==> config.mk <==
export PLATFORM = ihp-sg13g2
export DESIGN_NAME = hv_stream_packer
export DESIGN_NICKNAME = d
export VERILOG_FILES = /design/src/rtl/hv_stream_packer.sv
export SDC_FILE = /design/constraint.sdc
export NUM_CORES = 2
export LEC_CHECK = 0
export BUFFER_PORTS_ARGS = -buffer_cell sg13g2_buf_2
export CORE_MARGIN = 20
export CORE_UTILIZATION = 55
export CTS_CLUSTER_SIZE = 4
export DETAILED_ROUTE_END_ITERATION = 10
export MAX_ROUTING_LAYER = Metal4
export PLACE_DENSITY_LB_ADDON = 0.25
export RECOVER_POWER = 25
export SYNTH_ARGS = -nofsm -noshare
export SYNTH_HDL_FRONTEND = slang
export SYNTH_SLANG_ARGS = --single-unit
==> constraint.sdc <==
create_clock -name i_clk -period 4.72 [get_ports i_clk]
set_input_delay 0.708 -clock i_clk [delete_from_list [all_inputs] [get_ports i_clk]]
set_output_delay 0.708 -clock i_clk [all_outputs]
set_load 0.01 [all_outputs]
==> src/rtl/hv_stream_packer.sv <==
// hv_stream_packer: captures 1024-bit hypervectors from a strobe-only upstream
// into a 2-entry ping-pong store and streams them out as OUT_W-bit AXI4-Stream
// beats, LSB word first, with job-level tlast and a sticky drop flag.
module hv_stream_packer #(
    parameter  int HV_W  = 1024,
    parameter  int OUT_W = 64,
    localparam int BEATS = HV_W / OUT_W
) (
    input  logic             i_clk,
    input  logic             i_rst_n,
    input  logic             i_start,
    input  logic [15:0]      i_cfg_num_hv,
    input  logic             i_clr_err,
    input  logic             i_hv_valid,
    input  logic [HV_W-1:0]  i_hv_data,
    output logic [OUT_W-1:0] o_m_axis_tdata,
    output logic             o_m_axis_tvalid,
    input  logic             i_m_axis_tready,
    output logic             o_m_axis_tlast,
    output logic             o_overflow,
    output logic             o_busy
);

    localparam int BW = (BEATS > 1) ? $clog2(BEATS) : 1;

    typedef enum logic {ST_IDLE = 1'b0, ST_SEND = 1'b1} state_t;

    state_t            r_state;
    state_t            w_state_next;
    logic [HV_W-1:0]   r_slot [2];
    logic              r_wr_ptr;
    logic              r_rd_ptr;
    logic [1:0]        r_occ;
    logic [BW-1:0]     r_beat;
    logic              r_busy;
    logic [15:0]       r_hv_idx;
    logic [15:0]       r_cfg_num;
    logic              r_overflow;
    logic              r_tvalid;
    logic              r_tlast;
    logic [OUT_W-1:0]  r_tdata;

    logic              w_fire;
    logic              w_pop;
    logic              w_push;
    logic              w_drop;
    logic [1:0]        w_occ_after_pop;
    logic [1:0]        w_occ_next;
    logic              w_rd_ptr_next;
    logic [BW-1:0]     w_beat_next;
    logic              w_busy_next;
    logic [15:0]       w_hv_idx_next;
    logic [15:0]       w_cfg_next;
    logic [15:0]       w_cfg_max_next;
    logic              w_tlast_next;
    logic [HV_W-1:0]   w_src_vec;
    logic [OUT_W-1:0]  w_words [BEATS];
    logic [OUT_W-1:0]  w_tdata_next;

    // A pop is acceptance of the final beat of the vector at the read side.
    // A full store still takes a new vector when a pop frees a slot this cycle.
    assign w_fire          = r_tvalid & i_m_axis_tready;
    assign w_pop           = w_fire & (r_beat == BW'(BEATS - 1));
    assign w_push          = i_hv_valid & ((r_occ != 2'd2) | w_pop);
    assign w_drop          = i_hv_valid & (r_occ == 2'd2) & ~w_pop;
    assign w_occ_after_pop = r_occ - {1'b0, w_pop};
    assign w_occ_next      = w_occ_after_pop + {1'b0, w_push};
    assign w_rd_ptr_next   = r_rd_ptr ^ w_pop;
    assign w_beat_next     = w_pop ? '0 : (w_fire ? r_beat + 1'b1 : r_beat);

    // When nothing remains stored after this cycle's pop, the vector to send
    // next is the one arriving right now, so bypass the slot write.
    assign w_src_vec = (w_occ_after_pop == 2'd0) ? i_hv_data : r_slot[w_rd_ptr_next];

    genvar gi;
    generate
        for (gi = 0; gi < BEATS; gi++) begin : g_words
            assign w_words[gi] = w_src_vec[gi*OUT_W +: OUT_W];
        end
    endgenerate

    assign w_tdata_next = w_words[w_beat_next];

    // Next state: leave IDLE on any pending vector, leave SEND only when drained.
    always_comb begin
        w_state_next = r_state;
        case (r_state)
            ST_IDLE: if ((r_occ != 2'd0) || w_push) w_state_next = ST_SEND;
            ST_SEND: if (w_pop && (w_occ_after_pop == 2'd0) && !w_push) w_state_next = ST_IDLE;
        endcase
    end

    // Job accounting: start restarts the count, the tlast beat ends the job.
    always_comb begin
        w_busy_next   = r_busy;
        w_hv_idx_next = r_hv_idx;
        w_cfg_next    = r_cfg_num;
        if (i_start) begin
            w_busy_next   = 1'b1;
            w_hv_idx_next = '0;
            w_cfg_next    = i_cfg_num_hv;
        end else if (w_fire && r_tlast) begin
            w_busy_next   = 1'b0;
            w_hv_idx_next = '0;
        end else if (w_pop && r_busy) begin
            w_hv_idx_next = r_hv_idx + 16'd1;
        end
        w_cfg_max_next = (w_cfg_next == 16'd0) ? 16'd1 : w_cfg_next;
        w_tlast_next   = (w_state_next == ST_SEND) && (w_beat_next == BW'(BEATS - 1))
                         && w_busy_next && (w_hv_idx_next == (w_cfg_max_next - 16'd1));
    end

    // Slot storage is data-only and deliberately not reset.
    always_ff @(posedge i_clk) begin
        if (w_push) r_slot[r_wr_ptr] <= i_hv_data;
    end

    // Control state and registered stream outputs.
    always_ff @(posedge i_clk or negedge i_rst_n) begin
        if (!i_rst_n) begin
            r_state    <= ST_IDLE;
            r_wr_ptr   <= 1'b0;
            r_rd_ptr   <= 1'b0;
            r_occ      <= 2'd0;
            r_beat     <= '0;
            r_busy     <= 1'b0;
            r_hv_idx   <= '0;
            r_cfg_num  <= '0;
            r_overflow <= 1'b0;
            r_tvalid   <= 1'b0;
            r_tlast    <= 1'b0;
            r_tdata    <= '0;
        end else begin
            r_state    <= w_state_next;
            r_wr_ptr   <= r_wr_ptr ^ w_push;
            r_rd_ptr   <= w_rd_ptr_next;
            r_occ      <= w_occ_next;
            r_beat     <= w_beat_next;
            r_busy     <= w_busy_next;
            r_hv_idx   <= w_hv_idx_next;
            r_cfg_num  <= w_cfg_next;
            r_tvalid   <= (w_state_next == ST_SEND);
            r_tlast    <= w_tlast_next;
            r_tdata    <= (w_state_next == ST_SEND) ? w_tdata_next : '0;
            if (w_drop) r_overflow <= 1'b1;
            else if (i_clr_err) r_overflow <= 1'b0;
        end
    end

    assign o_m_axis_tdata  = r_tdata;
    assign o_m_axis_tvalid = r_tvalid;
    assign o_m_axis_tlast  = r_tlast;
    assign o_overflow      = r_overflow;
    assign o_busy          = r_busy;

endmodule

==> ihp-sg13g2_excerpts/config.mk <==
# Excerpt of ihp-sg13g2/config.mk
# The design's config.mk overrides what is set with ?=.
export DONT_USE_CELLS += \
sg13g2_lgcp_1 \
sg13g2_sighold \
sg13g2_slgcp_1 \
sg13g2_dfrbp_2
export IO_PLACER_V ?= Metal2
export IO_PLACER_H ?= Metal3
export CORE_MARGIN ?= 17.5
export PLACE_DENSITY ?= 0.65
export MIN_ROUTING_LAYER    ?= Metal2
export MAX_ROUTING_LAYER    ?= Metal5
==> ihp-sg13g2_excerpts/tech.lef <==
# Excerpt of ihp-sg13g2/lef/sg13g2_tech.lef
LAYER Metal1
  TYPE ROUTING ;
  DIRECTION HORIZONTAL ;
  PITCH 0.42 ;
  WIDTH 0.16 ;
END Metal1
LAYER Metal2
  TYPE ROUTING ;
  DIRECTION VERTICAL ;
  PITCH 0.48 ;
  WIDTH 0.20 ;
END Metal2
LAYER Metal3
  TYPE ROUTING ;
  DIRECTION HORIZONTAL ;
  PITCH 0.42 ;
  WIDTH 0.20 ;
END Metal3
LAYER Metal4
  TYPE ROUTING ;
  DIRECTION VERTICAL ;
  PITCH 0.48 ;
  WIDTH 0.20 ;
END Metal4
LAYER Metal5
  TYPE ROUTING ;
  DIRECTION HORIZONTAL ;
  PITCH 0.42 ;
  WIDTH 0.20 ;
END Metal5
# Excerpt of ihp-sg13g2/lef/sg13g2_stdcell.lef
SITE CoreSite
  CLASS CORE ;
  SIZE 0.48 BY 3.78 ;
END CoreSite
==> ihp-sg13g2_excerpts/setRC.tcl <==
# Excerpt of ihp-sg13g2/setRC.tcl
# Resistance in kohm and capacitance in pF, per um of wire. Final timing uses extracted values instead.
set_layer_rc -layer Metal2 -resistance 2.53519E-03 -capacitance 1.69121E-04
set_layer_rc -layer Metal3 -resistance 1.54329E-03 -capacitance 1.82832E-04
set_layer_rc -layer Metal4 -resistance 6.31424E-04 -capacitance 1.66454E-04
set_layer_rc -layer Metal5 -resistance 6.84051E-04 -capacitance 8.57431E-05
set_wire_rc -signal -resistance 2.07259E-03 -capacitance 1.73072E-04
set_wire_rc -clock -resistance 2.48603E-03 -capacitance 1.44812E-04
==> ihp-sg13g2_excerpts/cells.lib <==
/* An excerpt, not the whole library; the values are those that the flow read. It holds, for a
   selection of cell families, the type with the most total area after synthesis. Some cells of the
   worst setup path after synthesis are included. Some of that path's arcs have their delay table,
   in full. The other tables are samples, cut to their first index points. Other cells, attributes
   and tables are omitted. */
/* ihp-sg13g2/lib/sg13g2_stdcell_typ_1p20V_25C.lib */
library (sg13g2_stdcell_typ_1p20V_25C) {
  delay_model : table_lookup;
  capacitive_load_unit (1,pf);
  leakage_power_unit : "1pW";
  time_unit : "1ns";
  voltage_unit : "1V";
  input_threshold_pct_fall : 50;
  input_threshold_pct_rise : 50;
  nom_temperature : 25;
  nom_voltage : 1.2;
  output_threshold_pct_fall : 50;
  output_threshold_pct_rise : 50;
  slew_lower_threshold_pct_fall : 20;
  slew_lower_threshold_pct_rise : 20;
  slew_upper_threshold_pct_fall : 80;
  slew_upper_threshold_pct_rise : 80;
  operating_conditions (sg13g2_stdcell_typ_1p20V_25C) {
    process : 1;
    temperature : 25;
    voltage : 1.2;
  }
  lu_table_template (TIMING_DELAY_7x7ds1) {
    variable_1 : input_net_transition;
    variable_2 : total_output_net_capacitance;
  }
  power_lut_template (passive_POWER_7x1ds1) {
    variable_1 : input_transition_time;
  }
  cell (sg13g2_buf_4) {
    area : 14.5152;
    cell_leakage_power : 337.354;
    pin (X) {
      direction : "output";
      function : "A";
    }
    pin (A) {
      direction : "input";
      capacitance : 0.00370215;
    }
  }
  cell (sg13g2_dfrbpq_1) {
    area : 48.9888;
    cell_leakage_power : 510.516;
    pin (Q) {
      direction : "output";
      function : "IQ";
    }
    pin (CLK) {
      direction : "input";
      capacitance : 0.00276968;
      internal_power () {
        rise_power (passive_POWER_7x1ds1) {
          index_1 ("0.0186, 0.0966");
          values ( \
            "0.0110468, 0.0106605" \
          );
        }
      }
    }
    pin (D) {
      direction : "input";
      capacitance : 0.00141962;
    }
    pin (RESET_B) {
      direction : "input";
      capacitance : 0.00508666;
    }
    ff (IQ,IQN) {
      clear : "RESET_B'";
      clocked_on : "CLK";
      next_state : "D";
    }
  }
  cell (sg13g2_inv_2) {
    area : 7.2576;
    pin (Y) {
      direction : "output";
      function : "!(A)";
      timing () {
        related_pin : "A";
        timing_sense : negative_unate;
        timing_type : combinational;
        cell_rise (TIMING_DELAY_7x7ds1) {
          index_1 ("0.0186, 0.0966, 0.174, 0.3294, 0.6408, 1.263, 2.5074");
          index_2 ("0.001, 0.0468, 0.078, 0.1296, 0.216, 0.36, 0.6");
          values ( \
            "0.0178818, 0.0843021, 0.127549, 0.198992, 0.318416, 0.517816, 0.849262", \
            "0.0336635, 0.126716, 0.171697, 0.243441, 0.362913, 0.562381, 0.893961", \
            "0.0413265, 0.160105, 0.210484, 0.285225, 0.40538, 0.604393, 0.936297", \
            "0.0504743, 0.212087, 0.275556, 0.362528, 0.490817, 0.692684, 1.02415", \
            "0.0607632, 0.287058, 0.372857, 0.486796, 0.641531, 0.862875, 1.20346", \
            "0.0707555, 0.383972, 0.507, 0.661913, 0.86813, 1.14253, 1.5285", \
            "0.0768273, 0.504002, 0.678295, 0.903117, 1.18919, 1.56176, 2.05379" \
          );
        }
      }
    }
    pin (A) {
      direction : "input";
      capacitance : 0.00567488;
    }
  }
  cell (sg13g2_mux2_1) {
    area : 18.144;
    cell_leakage_power : 246.339;
    pin (X) {
      direction : "output";
      function : "(!S*A0)+(S*A1)";
    }
    pin (A0) {
      direction : "input";
      capacitance : 0.00278055;
    }
    pin (A1) {
      direction : "input";
      capacitance : 0.00288461;
    }
    pin (S) {
      direction : "input";
      capacitance : 0.00505031;
    }
  }
  cell (sg13g2_nand3_1) {
    area : 9.072;
    cell_leakage_power : 87.1848;
    pin (Y) {
      direction : "output";
      function : "!(A*B*C)";
    }
    pin (A) {
      direction : "input";
      capacitance : 0.00287977;
    }
    pin (B) {
      direction : "input";
      capacitance : 0.00300949;
    }
    pin (C) {
      direction : "input";
      capacitance : 0.00297917;
    }
  }
  cell (sg13g2_nor3_2) {
    area : 16.3296;
    pin (Y) {
      direction : "output";
      function : "!(A+B+C)";
      timing () {
        related_pin : "B";
        timing_sense : negative_unate;
        timing_type : combinational;
        cell_rise (TIMING_DELAY_7x7ds1) {
          index_1 ("0.0186, 0.0966, 0.174, 0.3294, 0.6408, 1.263, 2.5074");
          index_2 ("0.001, 0.0468, 0.078, 0.1296, 0.216, 0.36, 0.6");
          values ( \
            "0.0646975, 0.269395, 0.406645, 0.633352, 1.01275, 1.64505, 2.69874", \
            "0.0892436, 0.298488, 0.43628, 0.663492, 1.04352, 1.67575, 2.72967", \
            "0.103805, 0.324675, 0.46273, 0.689967, 1.07028, 1.70316, 2.75697", \
            "0.121817, 0.374676, 0.516109, 0.744561, 1.12484, 1.75806, 2.81241", \
            "0.144463, 0.459076, 0.61494, 0.853322, 1.23753, 1.87139, 2.92623", \
            "0.178861, 0.584793, 0.771326, 1.04058, 1.44919, 2.09473, 3.1501", \
            "0.233236, 0.762208, 1.00207, 1.33103, 1.8054, 2.50736, 3.5984" \
          );
        }
      }
    }
    pin (A) {
      direction : "input";
      capacitance : 0.00575969;
    }
    pin (B) {
      direction : "input";
      capacitance : 0.0057518;
    }
    pin (C) {
      direction : "input";
      capacitance : 0.00557185;
    }
  }
  cell (sg13g2_o21ai_1) {
    area : 9.072;
    cell_leakage_power : 126.64;
    pin (Y) {
      direction : "output";
      function : "!((A1+A2)*B1)";
    }
    pin (A1) {
      direction : "input";
      capacitance : 0.00337155;
    }
    pin (A2) {
      direction : "input";
      capacitance : 0.0033406;
    }
    pin (B1) {
      direction : "input";
      capacitance : 0.00320963;
    }
  }
}
==> Word-level counts from Yosys, hierarchy flattened <==
Memories as Yosys holds them, arrays and structs flattened.
Cells that the tools add are included.
{ "word_totals": {"reg_bits": 108, "ramBits": 2048, "input_bits": 1046, "out_inout_bits": 68, "mem_count": 1} }
{ "mem_list": {"columns": ["name", "depth", "word_bits", "rd", "rd_ports_with_merged_regs", "write_ports", "line", "source"], "rows": [
  ["r_slot", 2, 1024, 1, 0, 1, "30", "logic [HV_W-1:0] r_slot [2];"]
]} }
{ "op_classes": {"add_sub_neg": 5, "order_cmp": 1, "eq_ne": 5, "n_mux": 21, "bitwise_logic": 11, "n_reduce_logical": 13} }
{ "ops": {"columns": ["operator", "count"], "rows": [
  ["2-to-1 mux 1024 bit", 1],
  ["binary-select mux 64 bit (select 4 bit)", 1],
  ["2-to-1 mux 64 bit", 3],
  ["2-to-1 mux 16 bit", 5],
  ["adder 16 x 1 -> 16 bit, second input constant", 1],
  ["== test 16 bit", 1],
  ["logical NOT 16 bit", 1],
  ["subtractor 16 x 1 -> 16 bit, second input constant", 1],
  ["== test 4 bit, second input constant", 2],
  ["2-to-1 mux 1 bit", 8],
  ["2-to-1 mux 4 bit", 2],
  ["logical AND 1 bit", 7],
  ["AND 1 bit", 5],
  [">= comparator 5 bit, second input constant", 1],
  ["NOT 4 -> 5 bit", 1],
  ["adder 4 x 1 -> 4 bit, second input constant", 1],
  ["nonzero test 2 bit", 2],
  ["adder 2 x 1 -> 2 bit", 1],
  ["== test 2 bit, second input constant", 1],
  ["logical NOT 2 bit", 1],
  ["inequality test 2 bit, second input constant", 1],
  ["NOT 1 bit", 2],
  ["case mux 1 bit (2 select lines)", 1],
  ["subtractor 2 x 1 -> 2 bit", 1],
  ["other kinds (4)", 5]
]} }

==> Longest topological paths before layout <==
{ "depth": {"word_depth": 11, "mapped_depth": 15, "mapped_depth_nobuf": 9} }

==> Least setup slack after synthesis <==
No wires, ideal clock.
{ "synth_path": {"kind": "in2reg", "from": "input port i_m_axis_tready", "to": "register r_tdata[33] (netlist: o_m_axis_tdata[33])", "setup_time_ns": 0.126, "t_arrival_ns": 2.121, "required_time_ns": 4.594, "path_slack_ns": 2.473, "cell_stages": 15, "n_path_buf": 7, "path_cell_list": "buf_4 -> nand4_1 -> buf_4 -> nor3_2 -> buf_8 -> nor2_2 -> buf_8 -> inv_2 -> buf_8 -> buf_16 -> buf_8 -> mux4_1 -> mux2_1 -> a22oi_1 -> nand3_1"} }
{ "synth_between": {"elab_chain_len": 9, "elab_cells_between_ends": 23, "cone_classes": "add/sub (1); mux (10); bitwise (6); reduce/logical (5); memory (1)"} }
{ "synth_rtl": {"columns": ["item", "line", "source"], "rows": [
  ["start, declared", "18", "input logic i_m_axis_tready,"],
  ["AND 1 bit (*)", "62", "assign w_fire = r_tvalid & i_m_axis_tready;"],
  ["AND 1 bit", "63", "assign w_pop = w_fire & (r_beat == BW'(BEATS - 1));"],
  ["subtractor 2 x 1 -> 2 bit (tied with other cells)", "66", "assign w_occ_after_pop = r_occ - {1'b0, w_pop};"],
  ["logical NOT 2 bit (tied with other cells)", "73, 89", null],
  ["2-to-1 mux 1024 bit (tied with other cells)", "73", "assign w_src_vec = (w_occ_after_pop == 2'd0) ? i_hv_data : r_slot[w_rd_ptr_next];"],
  ["binary-select mux 64 bit (select 4 bit) / logical AND 1 bit (equally long branches)", "82, 89", null],
  ["2-to-1 mux 64 bit (implied by the code) / 2-to-1 mux 1 bit (equally long branches)", "82, 89", null],
  ["2-to-1 mux 64 bit (implied by the code) / case mux 1 bit (2 select lines) (equally long branches)", "82, 87", null],
  ["2-to-1 mux 64 bit (*)", "144", "r_tdata <= (w_state_next == ST_SEND) ? w_tdata_next : '0;"],
  ["end signal, assigned", "144", null],
  ["end, declared", "41", "logic [OUT_W-1:0] r_tdata;"]
]} }
Mark *: on every way between the ends. The rest lies on a longest branch, timed or not. The select of a mux whose other input is x is not followed.
A chain may end at the register's enable or synchronous reset.

==> Worst setup path after layout <==
{ "layout_path": {"from": "input port i_m_axis_tready", "to": "register r_tdata[31] (netlist: o_m_axis_tdata[31])"} }
The elaborated chain is that of the path after synthesis.

==> Cells and area after synthesis, for the excerpt's cell types <==
{ "synth_cells_by_type": {"columns": ["cell_type", "count", "area_um2"], "rows": [
  ["dfrbpq_1", 2156, 105619.9],
  ["mux2_1", 2193, 39789.8],
  ["buf_4", 327, 4746.5],
  ["o21ai_1", 337, 3057.3],
  ["nand3_1", 335, 3039.1],
  ["nor3_2", 2, 32.7],
  ["inv_2", 3, 21.8],
  ["other types (31)", 1960, 39914.3],
  ["all cells", 7313, 196221.3]
]} }

==> Worst setup path after synthesis, arc by arc <==
No wires, ideal clock.
{ "synth_path_start": {"kind": "in2reg", "input_arrival_ns": 0.7080} }
{ "synth_arcs": {"columns": ["cell_type", "pins", "edges", "in_slew_ns", "output_load_pF", "cell_delay_ns", "t_out_ns"], "rows": [
  ["buf_4", "A->X", "rise->rise", 0.0000, 0.0144, 0.0719, 0.7799],
  ["nand4_1", "D->Y", "rise->fall", 0.0312, 0.0036, 0.1074, 0.8873],
  ["buf_4", "A->X", "fall->fall", 0.0803, 0.0305, 0.1128, 1.0000],
  ["nor3_2", "B->Y", "fall->rise", 0.0396, 0.0087, 0.1060, 1.1060],
  ["buf_8", "A->X", "rise->rise", 0.1030, 0.0406, 0.1115, 1.2175],
  ["nor2_2", "B->Y", "rise->fall", 0.0370, 0.0084, 0.0350, 1.2525],
  ["buf_8", "A->X", "fall->fall", 0.0289, 0.0200, 0.0747, 1.3272],
  ["inv_2", "A->Y", "fall->rise", 0.0235, 0.0087, 0.0303, 1.3575],
  ["buf_8", "A->X", "rise->rise", 0.0260, 0.0684, 0.0859, 1.4434],
  ["buf_16", "A->X", "rise->rise", 0.0472, 0.0955, 0.0886, 1.5320],
  ["buf_8", "A->X", "rise->rise", 0.0385, 0.0983, 0.1038, 1.6358],
  ["mux4_1", "S0->X", "rise->fall", 0.0620, 0.0028, 0.2235, 1.8593],
  ["mux2_1", "A1->X", "fall->fall", 0.0393, 0.0029, 0.1118, 1.9711],
  ["a22oi_1", "B1->Y", "fall->rise", 0.0354, 0.0031, 0.0762, 2.0473],
  ["nand3_1", "B->Y", "rise->fall", 0.0708, 0.0014, 0.0734, 2.1207]
]} }
{ "synth_path_end": {"t_arrival_ns": 2.1207, "required_time_ns": 4.5939, "path_slack_ns": 2.4732} }

==> metrics <==
Post-DP Area=219,500 sq um; worst hold-check path type=register to register; die width=637.3 microns; max_cap viols=0; Die Ht=637.3 microns; FF-to-FF path depth=13; via count=75,280; vias in the first global route=80,925; leakage=8767 nW; Setup CP Type=input pin to register; htree depth=7; reg-to-reg critical path endpoint=o_m_axis_tdata[31]; Crit path required time=5.08 ns; fin cells=11,579; Rows=157; DIE AREA=406,200 sq um; Final Slew Violations=0; Slew headroom=58.37%; Initial Util=55.37%; well tap count=0; Synth warnings=1; Core ar.=354,400 sq um; hold path cells=1; share of post-route cells with drive strength above 1=16.52%; final net count=12,507; slew of the pin with the lowest slew margin=1.044 ns; Worst R2R Setup Slack=0.94 ns; Num CTS Buffers=684; Seq/Total Area, Yosys=53.83%; Vias/cell=6.501; Clk pin slew, worst setup/hold paths=0.02 ns; Tcrit/Tclk final=80.80%; Hold EP=r_wr_ptr; Mapped Cells=7,313; PortBufs=1,113; startpoint types=input pin; postcts setup bufs=0; largest net degree at the start of global routing=17; CTS tree=built; setup TNS=0 ns; antenna viol nets, final=0; GPL Wtd Cong=0.7606; # DRC=0; #FFs+latches synth=2,156; Mapped Area=196,200 sq um; WL Metal4=18,050 microns; first-pass iteration count of the detailed router=5; CTS sink count=2,156; uppermost layer routed=Metal4; wire length on Metal3=224,000 microns; Max Fanout on Critical Path=8; top_reg_cell synth=dfrbpq_1; initial antenna violation count=11; I/O pin count=1,114; Final Power=104.9 mW; P&R area growth vs syn=29.94%; CTS Hold Bufs=0; Peak Freq=262.2 MHz; gr ovfl total=0; status=finished, violations left; final hold violation count=0; initial drt markers=4,279; clock latency on the worst-skew pair=0.49 ns; worst-case clock buffer depth=4; Total GRT Usage=20.55%; violated checks=fanout limit; max-fanout violation count=3; Unique masters post-synth=38; Final setup viols=0; reg2reg start=r_state; Clock Skews=0.01712 ns; Worst setup EP type=register; DRT Wirelength=488,900 microns; peak supply drop=10.68 mV; routed len/inst=42.22 microns; Syn Area/Cell=26.83 sq um; Metal2 WL=246,800 microns; post-DP HPWL=383,000 microns; fin area=255,000 sq um; hold wc startpoint=r_wr_ptr; Root Driver=buf_16; post-CTS sizing=0; hold_ws=0.2914 ns; RSZ-0062 raised after global routing=no; crit path DAT=4.17 ns; pwr dens=411.5 nW/um^2; post-route minimum period=3.814 ns; first-pass GRT wire length=697,600 microns; placed insts=10,775
==> worst max path at each step <==
stage / start / to / slack [ns]
global route: r_state / o_m_axis_tdata[30] / 0.59
global placement: i_m_axis_tready / o_m_axis_tdata[31] / 0.87
finish: i_m_axis_tready / o_m_axis_tdata[31] / 0.91
detailed placement: i_m_axis_tready / o_m_axis_tdata[31] / 0.75
CTS: r_state / o_m_axis_tdata[31] / 1.27
floorplan: i_m_axis_tready / o_m_axis_tdata[33] / 2.47
==> critical path: stages <==
cell and delay, ns:
buf_2 0.09, nand4_1 0.06, buf_1 0.22, nor3_2 0.08
buf_1 0.15, nor2_1 0.81, buf_1 0.50, buf_1 0.36
buf_1 0.32, buf_1 0.31, mux4_1 0.20, mux2_1 0.13
a22oi_1 0.10, nand3_1 0.09
==> registers in the layout, indices dropped and copies added, names as in the netlist <==
register,cells
o_busy,1
o_m_axis_tdata,64
o_m_axis_tlast,1
o_overflow,1
r_beat,4
r_cfg_num,16
r_hv_idx,16
r_occ,2
r_rd_ptr,1
r_slot,2048
r_state,1
r_wr_ptr,1
==> Yosys cell counts, types with 7 or more instances <==
library cell  number  area share (%)
nand3_1          335             1.5
buf_4            327             2.4
a21oi_2            7           0.052
a21oi_1          266             1.2
o21ai_1          337             1.6
and3_1             7           0.045
a22oi_1           65            0.36
nor3_1           147            0.68
buf_1             85            0.31
nand2_1           77            0.28
nand2b_1         132            0.61
xor2_1            10           0.074
buf_2            179            0.83
buf_16            11            0.25
mux2_1          2193              20
buf_8             69            0.83
inv_1             20           0.055
nor2_1            26           0.096
nand4_1           76            0.42
a21o_1            11           0.071
mux4_1           704              14
xnor2_1           18            0.13
dfrbpq_1        2156              54
==> cells by family (layout without fill, tap and decap cells) <==
family / after synthesis / in the layout / share of synthesized area (%)
DFF: 2156 / 2156 / 53.83
muxes: 2902 / 2902 / 34.00
other: 1 / 2067 / 0.003699
AOI/OAI and AO/OA: 691 / 691 / 3.307
buffers and inverters: 694 / 2894 / 4.711
xor gates and xnor gates: 28 / 28 / 0.2071
and+or+nand+nor: 841 / 841 / 3.945
==> power breakdown <==
part	internal [mW]	total [mW]	switching (mW)
clock network	24.1	32.4	8.30
registers	37.5	40.9	3.39
logic	17.9	31.7	13.8
==> metrics by stage <==
step           util [%]  setup WS (ns)
2_1_floorplan         -          2.473
3_3_place_gp      61.94         0.8678
3_5_place_dp      61.94         0.7546
4_1_cts           71.99          1.274
5_1_grt           71.94         0.5852
6_report          71.95         0.9061
==> layout make-up <==
class,count,area (sq um)
tie,2048,14860
antenna,19,103.4
timing repair buffer,2086,17330
multi-input combinational,4462,81320
fill,13420,99400
inverter,23,128.8
sequential,2156,105600
clock buffer,785,35610
==> per-layer routing <==
layer | GRT usage (%) | vias up
Metal5 | - | -
Metal4 | 0.8809 | 0
Metal3 | 24.89 | 1956
Metal2 | 34.84 | 36614
Metal1 | - | 36710
==> placed cells by master, fill, tap and decap left out, types with 3 or more instances in the layout <==
cell type	instances
mux2_1	2194
dfrbpq_1	2156
tiehi	2048
buf_2	1086
buf_1	980
buf_16	785
mux4_1	704
o21ai_1	337
nand3_1	335
a21oi_1	268
nor3_1	147
nand2b_1	132
nand2_1	77
nand4_1	76
a22oi_1	65
nor2_1	29
inv_1	21
antennanp	19
xnor2_1	18
buf_4	12
a21o_1	11
xor2_1	10
buf_8	8
and3_1	7
or3_1	6
or2_1	6
a21oi_2	5
nor4_1	5
a221oi_1	5
and4_1	4
and2_1	4
mux2_2	4
nor2b_1	3
nor4_2	3
(Power assumes the default switching activity.)
